The PDK used here is IHP SG13G2 with a modified .lib file: the timing, capacitance and power values were changed, while the .lef, .gds and wire RC files are unchanged. All results below are for the modified .lib, and differ from what the original PDK gives.

File: src/rtl/instr_fetch_unit.sv
// ---------------------------------------------------------------------------
// instr_fetch_unit
//
// Holds the program counter, fetches 32-bit instruction words from
// instruction memory over a req/ready handshake, latches each word into the
// instruction register and presents its decoded fields downstream with a
// valid/ready handshake. Supports a PC redirect and stops on a HALT word.
//
// Ports:
//   clk            - single clock, rising edge
//   rst            - asynchronous active-high reset
//   imem_req       - fetch request, imem_addr valid while high
//   imem_addr      - word-aligned fetch address (always equals pc)
//   imem_rdata     - instruction word, meaningful when imem_ready=1
//   imem_ready     - memory returns the word for the presented address
//   instr_valid    - fields hold a valid instruction
//   instr_ready    - downstream accepts the instruction this cycle
//   opcode/rs/rt/rd/shamt/imm/imm_sext - slices of the instruction register
//   pc_out         - address the current instruction was fetched from
//   redirect_valid - load redirect_pc and flush
//   redirect_pc    - new PC, low two bits forced to zero
//   halted         - high while stopped on a HALT word
// ---------------------------------------------------------------------------
module instr_fetch_unit #(
    parameter int                    ADDR_WIDTH  = 32,
    parameter logic [ADDR_WIDTH-1:0] RESET_PC    = '0,
    parameter logic [5:0]            HALT_OPCODE = 6'b111111
) (
    input  logic                  clk,
    input  logic                  rst,
    output logic                  imem_req,
    output logic [ADDR_WIDTH-1:0] imem_addr,
    input  logic [31:0]           imem_rdata,
    input  logic                  imem_ready,
    output logic                  instr_valid,
    input  logic                  instr_ready,
    output logic [5:0]            opcode,
    output logic [4:0]            rs,
    output logic [4:0]            rt,
    output logic [4:0]            rd,
    output logic [4:0]            shamt,
    output logic [15:0]           imm,
    output logic [31:0]           imm_sext,
    output logic [ADDR_WIDTH-1:0] pc_out,
    input  logic                  redirect_valid,
    input  logic [ADDR_WIDTH-1:0] redirect_pc,
    output logic                  halted
);

    typedef enum logic [1:0] {
        S_IDLE,
        S_FETCH,
        S_ISSUE,
        S_HALT
    } state_t;

    localparam logic [ADDR_WIDTH-1:0] ALIGN_MASK       = ~(ADDR_WIDTH'(3));
    localparam logic [ADDR_WIDTH-1:0] RESET_PC_ALIGNED = RESET_PC & ALIGN_MASK;
    localparam logic [ADDR_WIDTH-1:0] PC_STEP          = ADDR_WIDTH'(4);

    state_t                  state;
    state_t                  state_next;
    logic [ADDR_WIDTH-1:0]   pc;
    logic [31:0]             ir;
    logic                    fetch_done;
    logic                    fetch_is_halt;
    logic                    capture;

    // A memory response only counts while fetching and when no redirect is
    // pending; a HALT word is recognised but never enters the IR.
    assign fetch_done    = (state == S_FETCH) && imem_ready && !redirect_valid;
    assign fetch_is_halt = (imem_rdata[31:26] == HALT_OPCODE);
    assign capture       = fetch_done && !fetch_is_halt;

    // State register: reset throws away any fetch in flight.
    always_ff @(posedge clk or posedge rst) begin
        if (rst) begin
            state <= S_IDLE;
        end else begin
            state <= state_next;
        end
    end

    // Next-state logic. Redirect overrides everything, including HALT and a
    // same-cycle acceptance in ISSUE, so the issued instruction is dropped.
    always_comb begin
        state_next = state;
        if (redirect_valid) begin
            state_next = S_FETCH;
        end else begin
            case (state)
                S_IDLE:  state_next = S_FETCH;
                S_FETCH: begin
                    if (imem_ready) begin
                        state_next = fetch_is_halt ? S_HALT : S_ISSUE;
                    end
                end
                S_ISSUE: begin
                    if (instr_ready) begin
                        state_next = S_FETCH;
                    end
                end
                S_HALT:  state_next = S_HALT;
                default: state_next = S_IDLE;
            endcase
        end
    end

    // Output logic: request and valid depend only on the state so the memory
    // and the decoder never see a combinational path from their own inputs.
    always_comb begin
        imem_req    = 1'b0;
        instr_valid = 1'b0;
        halted      = 1'b0;
        case (state)
            S_FETCH: imem_req    = 1'b1;
            S_ISSUE: instr_valid = 1'b1;
            S_HALT:  halted      = 1'b1;
            default: ;
        endcase
    end

    // PC, instruction register and issue address. The PC advances only when
    // a real instruction is captured, so it stays pointing at a HALT word.
    // The increment wraps silently at the top of the address space.
    always_ff @(posedge clk or posedge rst) begin
        if (rst) begin
            pc     <= RESET_PC_ALIGNED;
            ir     <= '0;
            pc_out <= '0;
        end else if (redirect_valid) begin
            pc <= redirect_pc & ALIGN_MASK;
        end else if (capture) begin
            ir     <= imem_rdata;
            pc_out <= pc;
            pc     <= pc + PC_STEP;
        end
    end

    assign imem_addr = pc;

    // Field slices are always driven; downstream qualifies with instr_valid.
    assign opcode   = ir[31:26];
    assign rs       = ir[25:21];
    assign rt       = ir[20:16];
    assign rd       = ir[15:11];
    assign shamt    = ir[10:6];
    assign imm      = ir[15:0];
    assign imm_sext = {{16{ir[15]}}, ir[15:0]};

endmodule
File: config.mk
export PLATFORM = ihp-sg13g2
export DESIGN_NAME = instr_fetch_unit
export DESIGN_NICKNAME = d
export VERILOG_FILES = /design/src/rtl/instr_fetch_unit.sv
export SDC_FILE = /design/constraint.sdc
export NUM_CORES = 1
export LEC_CHECK = 0
export CAP_MARGIN = 20
export CORE_UTILIZATION = 55
export CTS_CLUSTER_SIZE = 5
export DETAILED_ROUTE_END_ITERATION = 10
export DONT_BUFFER_PORTS = 1
export LIB_FILES = /design/modified/sg13g2_stdcell_typ_1p20V_25C.lib
export PLACE_DENSITY_LB_ADDON = 0.12
export SYNTH_ARGS = -nofsm -noshare
export SYNTH_HDL_FRONTEND = slang
export SYNTH_SLANG_ARGS = --single-unit
export TNS_END_PERCENT = 50
File: constraint.sdc
create_clock -name clk -period 4.3 [get_ports clk]
set_input_delay 0.645 -clock clk [delete_from_list [all_inputs] [get_ports clk]]
set_output_delay 0.645 -clock clk [all_outputs]
set_load 0.03 [all_outputs]
File: ihp-sg13g2_excerpts/config.mk
# From ihp-sg13g2/config.mk (excerpt)
# The design's config.mk overrides what is set with ?=.
export DONT_USE_CELLS += \
sg13g2_lgcp_1 \
sg13g2_sighold \
sg13g2_slgcp_1 \
sg13g2_dfrbp_2
export CORE_MARGIN ?= 17.5
export PLACE_DENSITY ?= 0.65
export MIN_ROUTING_LAYER    ?= Metal2
export MAX_ROUTING_LAYER    ?= Metal5
File: ihp-sg13g2_excerpts/tech.lef
# From ihp-sg13g2/lef/sg13g2_tech.lef (excerpt)
LAYER Metal1
  TYPE ROUTING ;
  DIRECTION HORIZONTAL ;
  PITCH 0.42 ;
  WIDTH 0.16 ;
END Metal1
LAYER Metal2
  TYPE ROUTING ;
  DIRECTION VERTICAL ;
  PITCH 0.48 ;
  WIDTH 0.20 ;
END Metal2
LAYER Metal3
  TYPE ROUTING ;
  DIRECTION HORIZONTAL ;
  PITCH 0.42 ;
  WIDTH 0.20 ;
END Metal3
LAYER Metal4
  TYPE ROUTING ;
  DIRECTION VERTICAL ;
  PITCH 0.48 ;
  WIDTH 0.20 ;
END Metal4
LAYER Metal5
  TYPE ROUTING ;
  DIRECTION HORIZONTAL ;
  PITCH 0.42 ;
  WIDTH 0.20 ;
END Metal5
# From ihp-sg13g2/lef/sg13g2_stdcell.lef (excerpt)
SITE CoreSite
  CLASS CORE ;
  SIZE 0.48 BY 3.78 ;
END CoreSite
File: ihp-sg13g2_excerpts/setRC.tcl
# From ihp-sg13g2/setRC.tcl (excerpt)
# kohm/um and pF/um, for estimates until the routed wires are extracted.
set_layer_rc -layer Metal2 -resistance 2.53519E-03 -capacitance 1.69121E-04
set_layer_rc -layer Metal3 -resistance 1.54329E-03 -capacitance 1.82832E-04
set_layer_rc -layer Metal4 -resistance 6.31424E-04 -capacitance 1.66454E-04
set_layer_rc -layer Metal5 -resistance 6.84051E-04 -capacitance 8.57431E-05
set_wire_rc -signal -resistance 2.07259E-03 -capacitance 1.73072E-04
set_wire_rc -clock -resistance 2.48603E-03 -capacitance 1.44812E-04
File: ihp-sg13g2_excerpts/modified/cells.lib
/* Modified .lib (not the original IHP SG13G2 values) */
/* An excerpt, not the whole library; the values are the modified ones that the flow read. It holds,
   for a selection of cell families, the type with the most total area after synthesis. It also
   covers part of the worst setup path after synthesis. Some of that path's arcs have their delay
   table, with only the index points near the path's slews and loads. The other tables are samples,
   cut to their first index points. Everything else is left out. */
/* /design/modified/sg13g2_stdcell_typ_1p20V_25C.lib (modified) */
library (sg13g2_stdcell_typ_1p20V_25C) {
  delay_model : table_lookup;
  capacitive_load_unit (1,pf);
  leakage_power_unit : "1pW";
  time_unit : "1ns";
  voltage_unit : "1V";
  nom_voltage : 1.2;
  power_lut_template (POWER_7x7ds1) {
    variable_1 : input_transition_time;
    variable_2 : total_output_net_capacitance;
  }
  lu_table_template (TIMING_DELAY_7x7ds1) {
    variable_1 : input_net_transition;
    variable_2 : total_output_net_capacitance;
  }
  power_lut_template (passive_POWER_7x1ds1) {
    variable_1 : input_transition_time;
  }
  cell (sg13g2_a21oi_1) {
    area : 9.072;
    cell_leakage_power : 155.689;
    pin (Y) {
      direction : "output";
      function : "!((A1*A2)+B1)";
      max_capacitance : 0.3;
      timing () {
        related_pin : "A1";
        timing_sense : negative_unate;
        timing_type : combinational;
        cell_rise (TIMING_DELAY_7x7ds1) {
          index_1 ("0.0186, 0.0966");
          index_2 ("0.001, 0.0234, 0.039");
          values ( \
            "0.0469102, 0.178703, 0.268736", \
            "0.0726478, 0.211162, 0.301619" \
          );
        }
      }
    }
    pin (A1) {
      direction : "input";
      capacitance : 0.00319476;
      rise_capacitance : 0.00316508;
      fall_capacitance : 0.00322444;
    }
    pin (A2) {
      direction : "input";
      capacitance : 0.00323246;
      rise_capacitance : 0.00328157;
      fall_capacitance : 0.00318335;
    }
    pin (B1) {
      direction : "input";
      capacitance : 0.00305099;
      rise_capacitance : 0.00312573;
      fall_capacitance : 0.00297626;
    }
  }
  cell (sg13g2_and2_1) {
    area : 9.072;
    cell_leakage_power : 273.844;
    pin (X) {
      direction : "output";
      function : "(A*B)";
      max_capacitance : 0.3;
    }
    pin (A) {
      direction : "input";
      capacitance : 0.0021866;
      rise_capacitance : 0.00218816;
      fall_capacitance : 0.00218504;
    }
    pin (B) {
      direction : "input";
      capacitance : 0.00218106;
      rise_capacitance : 0.00222697;
      fall_capacitance : 0.00213516;
    }
  }
  cell (sg13g2_and4_1) {
    area : 14.5152;
    pin (X) {
      direction : "output";
      function : "(A*B*C*D)";
      max_capacitance : 0.3;
      timing () {
        related_pin : "B";
        timing_sense : positive_unate;
        timing_type : combinational;
        cell_rise (TIMING_DELAY_7x7ds1) {
          index_1 ("0.3294, 0.6408");
          index_2 ("0.001, 0.0234");
          values ( \
            "0.410294, 0.576446", \
            "0.511871, 0.689283" \
          );
        }
      }
    }
    pin (A) {
      direction : "input";
      capacitance : 0.002038;
      rise_capacitance : 0.0020265;
      fall_capacitance : 0.0020495;
    }
    pin (B) {
      direction : "input";
      capacitance : 0.00214638;
      rise_capacitance : 0.00217602;
      fall_capacitance : 0.00211673;
    }
    pin (C) {
      direction : "input";
      capacitance : 0.00214242;
      rise_capacitance : 0.00218007;
      fall_capacitance : 0.00210477;
    }
    pin (D) {
      direction : "input";
      capacitance : 0.00214927;
      rise_capacitance : 0.00219504;
      fall_capacitance : 0.00210349;
    }
  }
  cell (sg13g2_buf_1) {
    area : 7.2576;
    cell_leakage_power : 168.785;
    pin (X) {
      direction : "output";
      function : "A";
      max_capacitance : 0.3;
      internal_power () {
        related_pin : "A";
        rise_power (POWER_7x7ds1) {
          index_1 ("0.0186, 0.0966");
          index_2 ("0.001, 0.0234, 0.039");
          values ( \
            "0.00354294, 0.00379714, 0.00379061", \
            "0.00337469, 0.00358305, 0.00363066" \
          );
        }
      }
    }
    pin (A) {
      direction : "input";
      capacitance : 0.00183335;
      rise_capacitance : 0.00185711;
      fall_capacitance : 0.00180958;
    }
  }
  cell (sg13g2_buf_8) {
    area : 23.5872;
    pin (X) {
      direction : "output";
      function : "A";
      max_capacitance : 2.4;
      timing () {
        related_pin : "A";
        timing_sense : positive_unate;
        timing_type : combinational;
        cell_rise (TIMING_DELAY_7x7ds1) {
          index_1 ("0.0186, 0.0966, 0.174, 0.3294");
          index_2 ("0.001, 0.1872");
          values ( \
            "0.0597813, 0.137721", \
            "0.100236, 0.179434", \
            "0.126555, 0.207854", \
            "0.164613, 0.250687" \
          );
        }
      }
    }
    pin (A) {
      direction : "input";
      capacitance : 0.00693828;
      rise_capacitance : 0.00705417;
      fall_capacitance : 0.0068224;
    }
  }
  cell (sg13g2_dfrbpq_1) {
    area : 48.9888;
    cell_leakage_power : 969.98;
    pin (Q) {
      direction : "output";
      function : "IQ";
      max_capacitance : 0.3;
      timing () {
        related_pin : "CLK";
        timing_sense : non_unate;
        timing_type : rising_edge;
        cell_rise (TIMING_DELAY_7x7ds1) {
          index_1 ("0.0186, 0.0966");
          index_2 ("0.039, 0.0648, 0.108");
          values ( \
            "0.444985, 0.565727, 0.766557", \
            "0.509265, 0.629405, 0.830369" \
          );
        }
      }
    }
    pin (CLK) {
      direction : "input";
      capacitance : 0.00221574;
      rise_capacitance : 0.00237548;
      fall_capacitance : 0.00202938;
      internal_power () {
        rise_power (passive_POWER_7x1ds1) {
          index_1 ("0.0186, 0.0966");
          values ( \
            "0.00883744, 0.0085284" \
          );
        }
      }
    }
    pin (D) {
      direction : "input";
      capacitance : 0.0011357;
      rise_capacitance : 0.00112762;
      fall_capacitance : 0.00114378;
    }
    pin (RESET_B) {
      direction : "input";
      capacitance : 0.00406933;
      rise_capacitance : 0.00407727;
      fall_capacitance : 0.0040627;
    }
    ff (IQ,IQN) {
      clear : "RESET_B'";
      clocked_on : "CLK";
      next_state : "D";
    }
  }
  cell (sg13g2_inv_1) {
    area : 5.4432;
    cell_leakage_power : 108.996;
    pin (Y) {
      direction : "output";
      function : "!(A)";
      max_capacitance : 0.3;
      timing () {
        related_pin : "A";
        timing_sense : negative_unate;
        timing_type : combinational;
        cell_rise (TIMING_DELAY_7x7ds1) {
          index_1 ("0.0186, 0.0966, 0.174");
          index_2 ("0.001, 0.0234");
          values ( \
            "0.0292019, 0.120554", \
            "0.0565634, 0.180878", \
            "0.0702322, 0.228663" \
          );
        }
      }
    }
    pin (A) {
      direction : "input";
      capacitance : 0.00341227;
      rise_capacitance : 0.00347385;
      fall_capacitance : 0.00335069;
    }
  }
  cell (sg13g2_mux2_1) {
    area : 18.144;
    cell_leakage_power : 386.752;
    pin (X) {
      direction : "output";
      function : "(!S*A0)+(S*A1)";
      max_capacitance : 0.3;
      timing () {
        related_pin : "A0";
        timing_sense : positive_unate;
        timing_type : combinational;
        cell_rise (TIMING_DELAY_7x7ds1) {
          index_1 ("0.0186, 0.0966");
          index_2 ("0.001, 0.0234, 0.039");
          values ( \
            "0.139195, 0.263619, 0.341827", \
            "0.201765, 0.326775, 0.405154" \
          );
        }
      }
      internal_power () {
        related_pin : "S";
        rise_power (POWER_7x7ds1) {
          index_1 ("0.0186, 0.0966, 0.174");
          index_2 ("0.001, 0.0234");
          values ( \
            "0.00889523, 0.00926822", \
            "0.00880572, 0.0091598", \
            "0.00877515, 0.00905984" \
          );
        }
      }
    }
    pin (A0) {
      direction : "input";
      capacitance : 0.00241908;
      rise_capacitance : 0.00245602;
      fall_capacitance : 0.00238213;
    }
    pin (A1) {
      direction : "input";
      capacitance : 0.00250961;
      rise_capacitance : 0.0025464;
      fall_capacitance : 0.00247282;
    }
    pin (S) {
      direction : "input";
      capacitance : 0.00439377;
      rise_capacitance : 0.00443403;
      fall_capacitance : 0.00435351;
    }
  }
  cell (sg13g2_nand2_1) {
    area : 7.2576;
    cell_leakage_power : 143.805;
    pin (Y) {
      direction : "output";
      function : "!(A*B)";
      max_capacitance : 0.3;
    }
    pin (A) {
      direction : "input";
      capacitance : 0.00328996;
      rise_capacitance : 0.00333751;
      fall_capacitance : 0.00324241;
    }
    pin (B) {
      direction : "input";
      capacitance : 0.00339506;
      rise_capacitance : 0.00352947;
      fall_capacitance : 0.00326063;
    }
  }
  cell (sg13g2_nand3_1) {
    area : 9.072;
    pin (Y) {
      direction : "output";
      function : "!(A*B*C)";
      max_capacitance : 0.3;
      timing () {
        related_pin : "C";
        timing_sense : negative_unate;
        timing_type : combinational;
        cell_rise (TIMING_DELAY_7x7ds1) {
          index_1 ("0.0186, 0.0966");
          index_2 ("0.001, 0.0234, 0.039");
          values ( \
            "0.0367223, 0.112196, 0.163146", \
            "0.0722517, 0.163323, 0.215333" \
          );
        }
      }
    }
    pin (A) {
      direction : "input";
      capacitance : 0.00328294;
      rise_capacitance : 0.00332394;
      fall_capacitance : 0.00324193;
    }
    pin (B) {
      direction : "input";
      capacitance : 0.00343082;
      rise_capacitance : 0.003551;
      fall_capacitance : 0.00331064;
    }
    pin (C) {
      direction : "input";
      capacitance : 0.00339625;
      rise_capacitance : 0.00353428;
      fall_capacitance : 0.00325822;
    }
  }
  cell (sg13g2_nor2b_1) {
    area : 9.072;
    cell_leakage_power : 264.424;
    pin (Y) {
      direction : "output";
      function : "!(A+!B_N)";
      max_capacitance : 0.3;
      timing () {
        related_pin : "A";
        timing_sense : negative_unate;
        timing_type : combinational;
        cell_rise (TIMING_DELAY_7x7ds1) {
          index_1 ("0.0186, 0.0966, 0.174");
          index_2 ("0.001, 0.0234");
          values ( \
            "0.046625, 0.221876", \
            "0.0768954, 0.268435", \
            "0.0932135, 0.312579" \
          );
        }
      }
    }
    pin (A) {
      direction : "input";
      capacitance : 0.00248496;
      rise_capacitance : 0.00254777;
      fall_capacitance : 0.00242214;
    }
    pin (B_N) {
      direction : "input";
      capacitance : 0.00192604;
      rise_capacitance : 0.00195171;
      fall_capacitance : 0.00190038;
    }
  }
  cell (sg13g2_o21ai_1) {
    area : 9.072;
    cell_leakage_power : 179.829;
    pin (Y) {
      direction : "output";
      function : "!((A1+A2)*B1)";
      max_capacitance : 0.3;
      timing () {
        related_pin : "A1";
        timing_sense : negative_unate;
        timing_type : combinational;
        cell_rise (TIMING_DELAY_7x7ds1) {
          index_1 ("0.0186, 0.0966, 0.174");
          index_2 ("0.001, 0.0234");
          values ( \
            "0.106946, 0.357803", \
            "0.152557, 0.409651", \
            "0.182214, 0.454024" \
          );
        }
      }
    }
    pin (A1) {
      direction : "input";
      capacitance : 0.00276467;
      rise_capacitance : 0.00284063;
      fall_capacitance : 0.00268871;
    }
    pin (A2) {
      direction : "input";
      capacitance : 0.00273929;
      rise_capacitance : 0.00289258;
      fall_capacitance : 0.002586;
    }
    pin (B1) {
      direction : "input";
      capacitance : 0.0026319;
      rise_capacitance : 0.00270569;
      fall_capacitance : 0.0025581;
    }
  }
  cell (sg13g2_or4_1) {
    area : 14.5152;
    cell_leakage_power : 161.342;
    pin (X) {
      direction : "output";
      function : "(A+B+C+D)";
      max_capacitance : 0.3;
    }
    pin (A) {
      direction : "input";
      capacitance : 0.00310542;
      rise_capacitance : 0.00312122;
      fall_capacitance : 0.00308962;
    }
    pin (B) {
      direction : "input";
      capacitance : 0.00299658;
      rise_capacitance : 0.0030387;
      fall_capacitance : 0.00295447;
    }
    pin (C) {
      direction : "input";
      capacitance : 0.00295727;
      rise_capacitance : 0.00301844;
      fall_capacitance : 0.0028961;
    }
    pin (D) {
      direction : "input";
      capacitance : 0.00285875;
      rise_capacitance : 0.00298388;
      fall_capacitance : 0.00273361;
    }
  }
  cell (sg13g2_or4_2) {
    area : 16.3296;
    pin (X) {
      direction : "output";
      function : "(A+B+C+D)";
      max_capacitance : 0.6;
      timing () {
        related_pin : "D";
        timing_sense : positive_unate;
        timing_type : combinational;
        cell_fall (TIMING_DELAY_7x7ds1) {
          index_1 ("0.3294, 0.6408, 1.263");
          index_2 ("0.001, 0.0468");
          values ( \
            "0.326381, 0.448015", \
            "0.407056, 0.533517", \
            "0.516975, 0.655582" \
          );
        }
      }
    }
    pin (A) {
      direction : "input";
      capacitance : 0.0030815;
      rise_capacitance : 0.00309432;
      fall_capacitance : 0.00306868;
    }
    pin (B) {
      direction : "input";
      capacitance : 0.00299416;
      rise_capacitance : 0.00303269;
      fall_capacitance : 0.00295562;
    }
    pin (C) {
      direction : "input";
      capacitance : 0.0029562;
      rise_capacitance : 0.00301466;
      fall_capacitance : 0.00289774;
    }
    pin (D) {
      direction : "input";
      capacitance : 0.00285367;
      rise_capacitance : 0.00297983;
      fall_capacitance : 0.00272753;
    }
  }
  cell (sg13g2_tielo) {
    area : 7.2576;
    cell_leakage_power : 123.216;
    pin (L_LO) {
      direction : "output";
      function : "0";
    }
  }
  cell (sg13g2_xor2_1) {
    area : 14.5152;
    cell_leakage_power : 208.843;
    pin (X) {
      direction : "output";
      function : "(A^B)";
      max_capacitance : 0.3;
      timing () {
        related_pin : "A";
        timing_sense : non_unate;
        timing_type : combinational;
        cell_rise (TIMING_DELAY_7x7ds1) {
          index_1 ("0.0186, 0.0966, 0.174");
          index_2 ("0.001, 0.0234, 0.039");
          values ( \
            "0.0828039, 0.26884, 0.396257", \
            "0.123149, 0.315511, 0.443342", \
            "0.147838, 0.354798, 0.483699" \
          );
        }
      }
    }
    pin (A) {
      direction : "input";
      capacitance : 0.00551546;
      rise_capacitance : 0.0055811;
      fall_capacitance : 0.0054498;
    }
    pin (B) {
      direction : "input";
      capacitance : 0.00493019;
      rise_capacitance : 0.0050081;
      fall_capacitance : 0.00485227;
    }
  }
}
(results with the modified .lib)
The excerpt's cells in the synthesized netlist

Cells by type:

| cell type        | count | total area (um2) |
|---|---|---|
| dfrbpq_1         | 94    | 4604.9 |
| mux2_1           | 63    | 1143.1 |
| buf_1            | 60    | 435.5 |
| o21ai_1          | 29    | 263.1 |
| nand2_1          | 34    | 246.8 |
| xor2_1           | 15    | 217.7 |
| nand3_1          | 14    | 127.0 |
| and2_1           | 11    | 99.8 |
| buf_8            | 3     | 70.8 |
| nor2b_1          | 6     | 54.4 |
| and4_1           | 3     | 43.5 |
| or4_1            | 2     | 29.0 |
| a21oi_1          | 2     | 18.1 |
| inv_1            | 3     | 16.3 |
| or4_2            | 1     | 16.3 |
| tielo            | 1     | 7.3 |
| other types (15) | 53    | 622.3 |
| total            | 394   | 8016.0 |

Cell delays on the worst setup path before layout

OpenSTA, ideal clock, no wires.

Path type: flip-flop to flip-flop
Launch clock arrival: 0.0000 ns

Arcs:

| cell type | arc    | transitions | slew at the input (ns) | fanout | load capacitance (pF) | cell delay (ns) | output arrival (ns) |
|---|---|---|---|---|---|---|---|
| dfrbpq_1  | CLK->Q | rise->rise  | 0.0000                 | 7      | 0.0509                | 0.4856          | 0.4856 |
| and4_1    | B->X   | rise->rise  | 0.3586                 | 1      | 0.0070                | 0.4650          | 0.9506 |
| buf_8     | A->X   | rise->rise  | 0.1151                 | 7      | 0.0221                | 0.1156          | 1.0662 |
| and4_1    | C->X   | rise->rise  | 0.0310                 | 2      | 0.0071                | 0.3079          | 1.3741 |
| nand4_1   | C->Y   | rise->fall  | 0.1166                 | 8      | 0.0224                | 0.3337          | 1.7078 |
| or4_2     | D->X   | fall->fall  | 0.3595                 | 1      | 0.0033                | 0.3402          | 2.0480 |
| nand3_1   | C->Y   | fall->rise  | 0.0683                 | 1      | 0.0011                | 0.0599          | 2.1078 |

Arrival: 2.1078 ns
Required time: 4.0944 ns
Path slack: 1.9866 ns

(results with the modified .lib)
==> results.tsv <==
stage	metric	value	unit
critical_path	worstPathCellList	and4_1 -> and4_1 -> nand4_1 -> o21ai_1 -> nand3_1	
clocking	cts.hold.buffers_added	0	
drt	routed-wl-metal3	6867	µm
synthesis	syn_avg_cell_area	20.35	µm²
drt	num_vias	2594	
clocking	root_buffer	buf_4	
sta	fin_ws	1.377	ns
drt	drtIter0Drc	172	
sta	clock_skew	0.006457	ns
sta	clock.fmax	342.1	MHz
sta	tightest_slew	0.9246	ns
drt	wl_metal4	121	µm
grt	grt_use_total	0.08248	
final_layout	area_growth	1.290	%
drt	drc	0	
final_layout	num-nets-final	449	
drt	vias_per_cell	6.826	
final_layout	final_common_cell	dfrbpq_1	
critical_path	worst-path-max-fanout	8	
sta	finalCritPeriodShare	0.6797	
clocking	post-cts-setup-buffer-count	0	
critical_path	critPathMaxStageDelay	0.72	ns
sta	setup_viol	0	
grt	antenna_found_initial	0	
clocking	cts-buffers-inserted	17	
grt	grt_pass1_wl	22120	µm
drt	wirelength	14750	µm
sta	slew_violations	0	
sta	hold_viol	0	
floorplan	initial_core_util	0.5701	
place	portBuffers	0	
critical_path	worstPathBufferInverterCount	0	
floorplan	chipHeight	155.7	µm
clocking	cts_max_path_buffers	2	
critical_path	cp_top_family	simple AND/OR/NAND/NOR gates	
critical_path	cp-start-kind	flip-flop	
critical_path	reg2reg_slack	1.38	ns
synthesis	yosys_warnings	1	
floorplan	die_area	0.02425	mm²
floorplan	tap_cells	0	
min_path	hold_class	input pin to flip-flop	
place	place.detailed.hpwl	11590	µm
clocking	cts.repair.resized	0	
drt	dr.pass1.iters	4	
place	dp_slack	1.383	ns
drt	drt.antenna.violating_nets	0	
clocking	htree_levels	4	
final_layout	nFillCells	703	
critical_path	cp-end-kind	flip-flop	
floorplan	num_rows	31	
sta	drv_fanout	1	
run_status	status	complete, but fails checks	
sta	fin_tns_setup	0	ns
clocking	clk_latency	0.33	ns
final_layout	layout-drive-gt1-share	0.06579	
critical_path	path_class	flip-flop to flip-flop	
power_and_ir_drop	power_density	246.9	mW/mm²
grt	grt_pass1_vias	2786	
floorplan	die_x	155.7	µm
synthesis	ys_ff_latch	94	
synthesis	ys_types	31	
clocking	clock_sinks	94	
power_and_ir_drop	ir_drop	4.260	mV
sta	fin_crit	2.923	ns
floorplan	ios	210	
final_layout	diodes	0	
grt	grt_max_degree	68	
critical_path	worstPathRequired	4.41	ns
sta	rsz0062_at_grt	false	
place	place_congestion	0.5183	
drt	wl_per_cell	38.82	µm
clocking	cts_tree	built	
critical_path	crit_top_cell	and4_1	
floorplan	core_area	0.01406	mm²
power_and_ir_drop	power.static_leakage	856.9	nW
critical_path	slowest_stage	and4_1	
synthesis	syn_area	0.008016	mm²
synthesis	ys_seq_area_frac	0.5745	
sta	slew_headroom	0.6312	
grt	grt_overflow	0	
flow_run	maxCapViolCount	0	
final_layout	layout_common_cells	93 x dfrbpq_1, 63 x mux2_1, 34 x nand2_1	
drt	routedLengthmetal2	7762	µm
run_status	violations	fanout limit	
critical_path	cp.arrival	3.03	ns
clocking	clkTransAtPathRegs	0.04	ns
synthesis	synth_cells	394	
-- worst register-to-register path, stage delays in order, from the launching register on --
cell and delay [ns]:
dfrbpq_1 0.62, and4_1 0.72, and4_1 0.49, nand4_1 0.44
o21ai_1 0.31, nand3_1 0.12
-- registers in the layout (all words and copies together) (netlist names) --
register,count
ir,32
imem_addr,30
pc_out,30
state,2
-- cell type report --
class / count / area (µm²) / share of cell area
sequential: 94 / 4607 / 0.5674
multi-input combinational: 230 / 2838 / 0.3495
timing repair buffer: 30 / 219.5 / 0.02704
clock buffer: 19 / 410.1 / 0.05050
tie: 4 / 29.03 / 0.003575
inverter: 3 / 16.33 / 0.002011
-- cells in the mapped netlist --
| master | n | area, µm² |
|---|---|---|
| nor3_1 | 2 | 18.14 |
| xor2_1 | 15 | 217.7 |
| nor3_2 | 1 | 16.33 |
| buf_4 | 2 | 29.03 |
| xnor2_1 | 10 | 145.2 |
| nand2b_1 | 5 | 45.36 |
| inv_1 | 3 | 16.33 |
| a21o_1 | 1 | 12.70 |
| buf_8 | 3 | 70.76 |
| nand2_1 | 34 | 246.8 |
| a22oi_1 | 1 | 10.85 |
| or4_2 | 1 | 16.33 |
| nand3_1 | 14 | 127.0 |
| nand3b_1 | 3 | 38.10 |
| or3_1 | 1 | 12.70 |
| and4_1 | 3 | 43.55 |
| nor2_1 | 5 | 36.29 |
| nor2b_1 | 6 | 54.43 |
| or4_1 | 2 | 29.03 |
| tielo | 1 | 7.258 |
| and4_2 | 1 | 16.33 |
| nand4_1 | 14 | 152.4 |
| dfrbpq_1 | 94 | 4605 |
| buf_1 | 60 | 435.5 |
| mux2_1 | 63 | 1143 |
| and2_1 | 11 | 99.79 |
| a21oi_1 | 2 | 18.14 |
| mux2_2 | 1 | 19.96 |
| o21ai_1 | 29 | 263.1 |
| nor4_1 | 5 | 54.43 |
| dlygate4sd2_1 | 1 | 14.52 |
-- power by group --
| group | switching [mW] | internal [mW] |
|---|---|---|
| combinational | 0.0950 | 0.0980 |
| sequential | 0.330 | 1.12 |
| clock | 0.182 | 0.179 |
-- kinds of logic (layout without fill, tap and decap cells) --
kind of cell	after synthesis	in the layout	synth area share
buffers and inverters	69	52	0.07062
multiplexers	64	64	0.1451
other	1	4	0.0009054
AND/OR/NAND/NOR	108	108	0.1256
XOR/XNOR	25	25	0.04527
flip-flops	94	94	0.5745
AO/OA/AOI/OAI	33	33	0.03802
-- layer usage --
metal / global-route usage / vias up / share of wire
Metal5: 0 / - / 0
Metal4: 0.0001885 / 0 / 0.0082
Metal3: 0.1353 / 28 / 0.47
Metal2: 0.2015 / 1209 / 0.53
Metal1: - / 1357 / -
-- through the flow --
stage          power, mW  cells  hold slack [ns]  area (µm²)    util
2_1_floorplan      1.617    397           0.5025        8038       -
3_3_place_gp       1.652    361           0.5482        7709  0.5483
3_5_place_dp       1.660    361           0.5730        7709  0.5483
4_1_cts            2.024    380           0.4354        8119  0.5774
5_1_grt            2.089    380           0.4281        8119  0.5774
6_report           2.005    380           0.4080        8119  0.5774
-- path summary, 6_finish.rpt --
check | to | startpoint | cells after the start
max reg2reg | imem_addr[28] | imem_addr[2] | 5
max in group asynchronous | imem_addr[21] | rst | 6
min | state[1] | redirect_valid | 1
max | imem_addr[28] | imem_addr[2] | 5
min reg2reg | state[1] | state[1] | 2
min in group asynchronous | ir[5] | rst | 1
(Power assumes the default switching activity.)
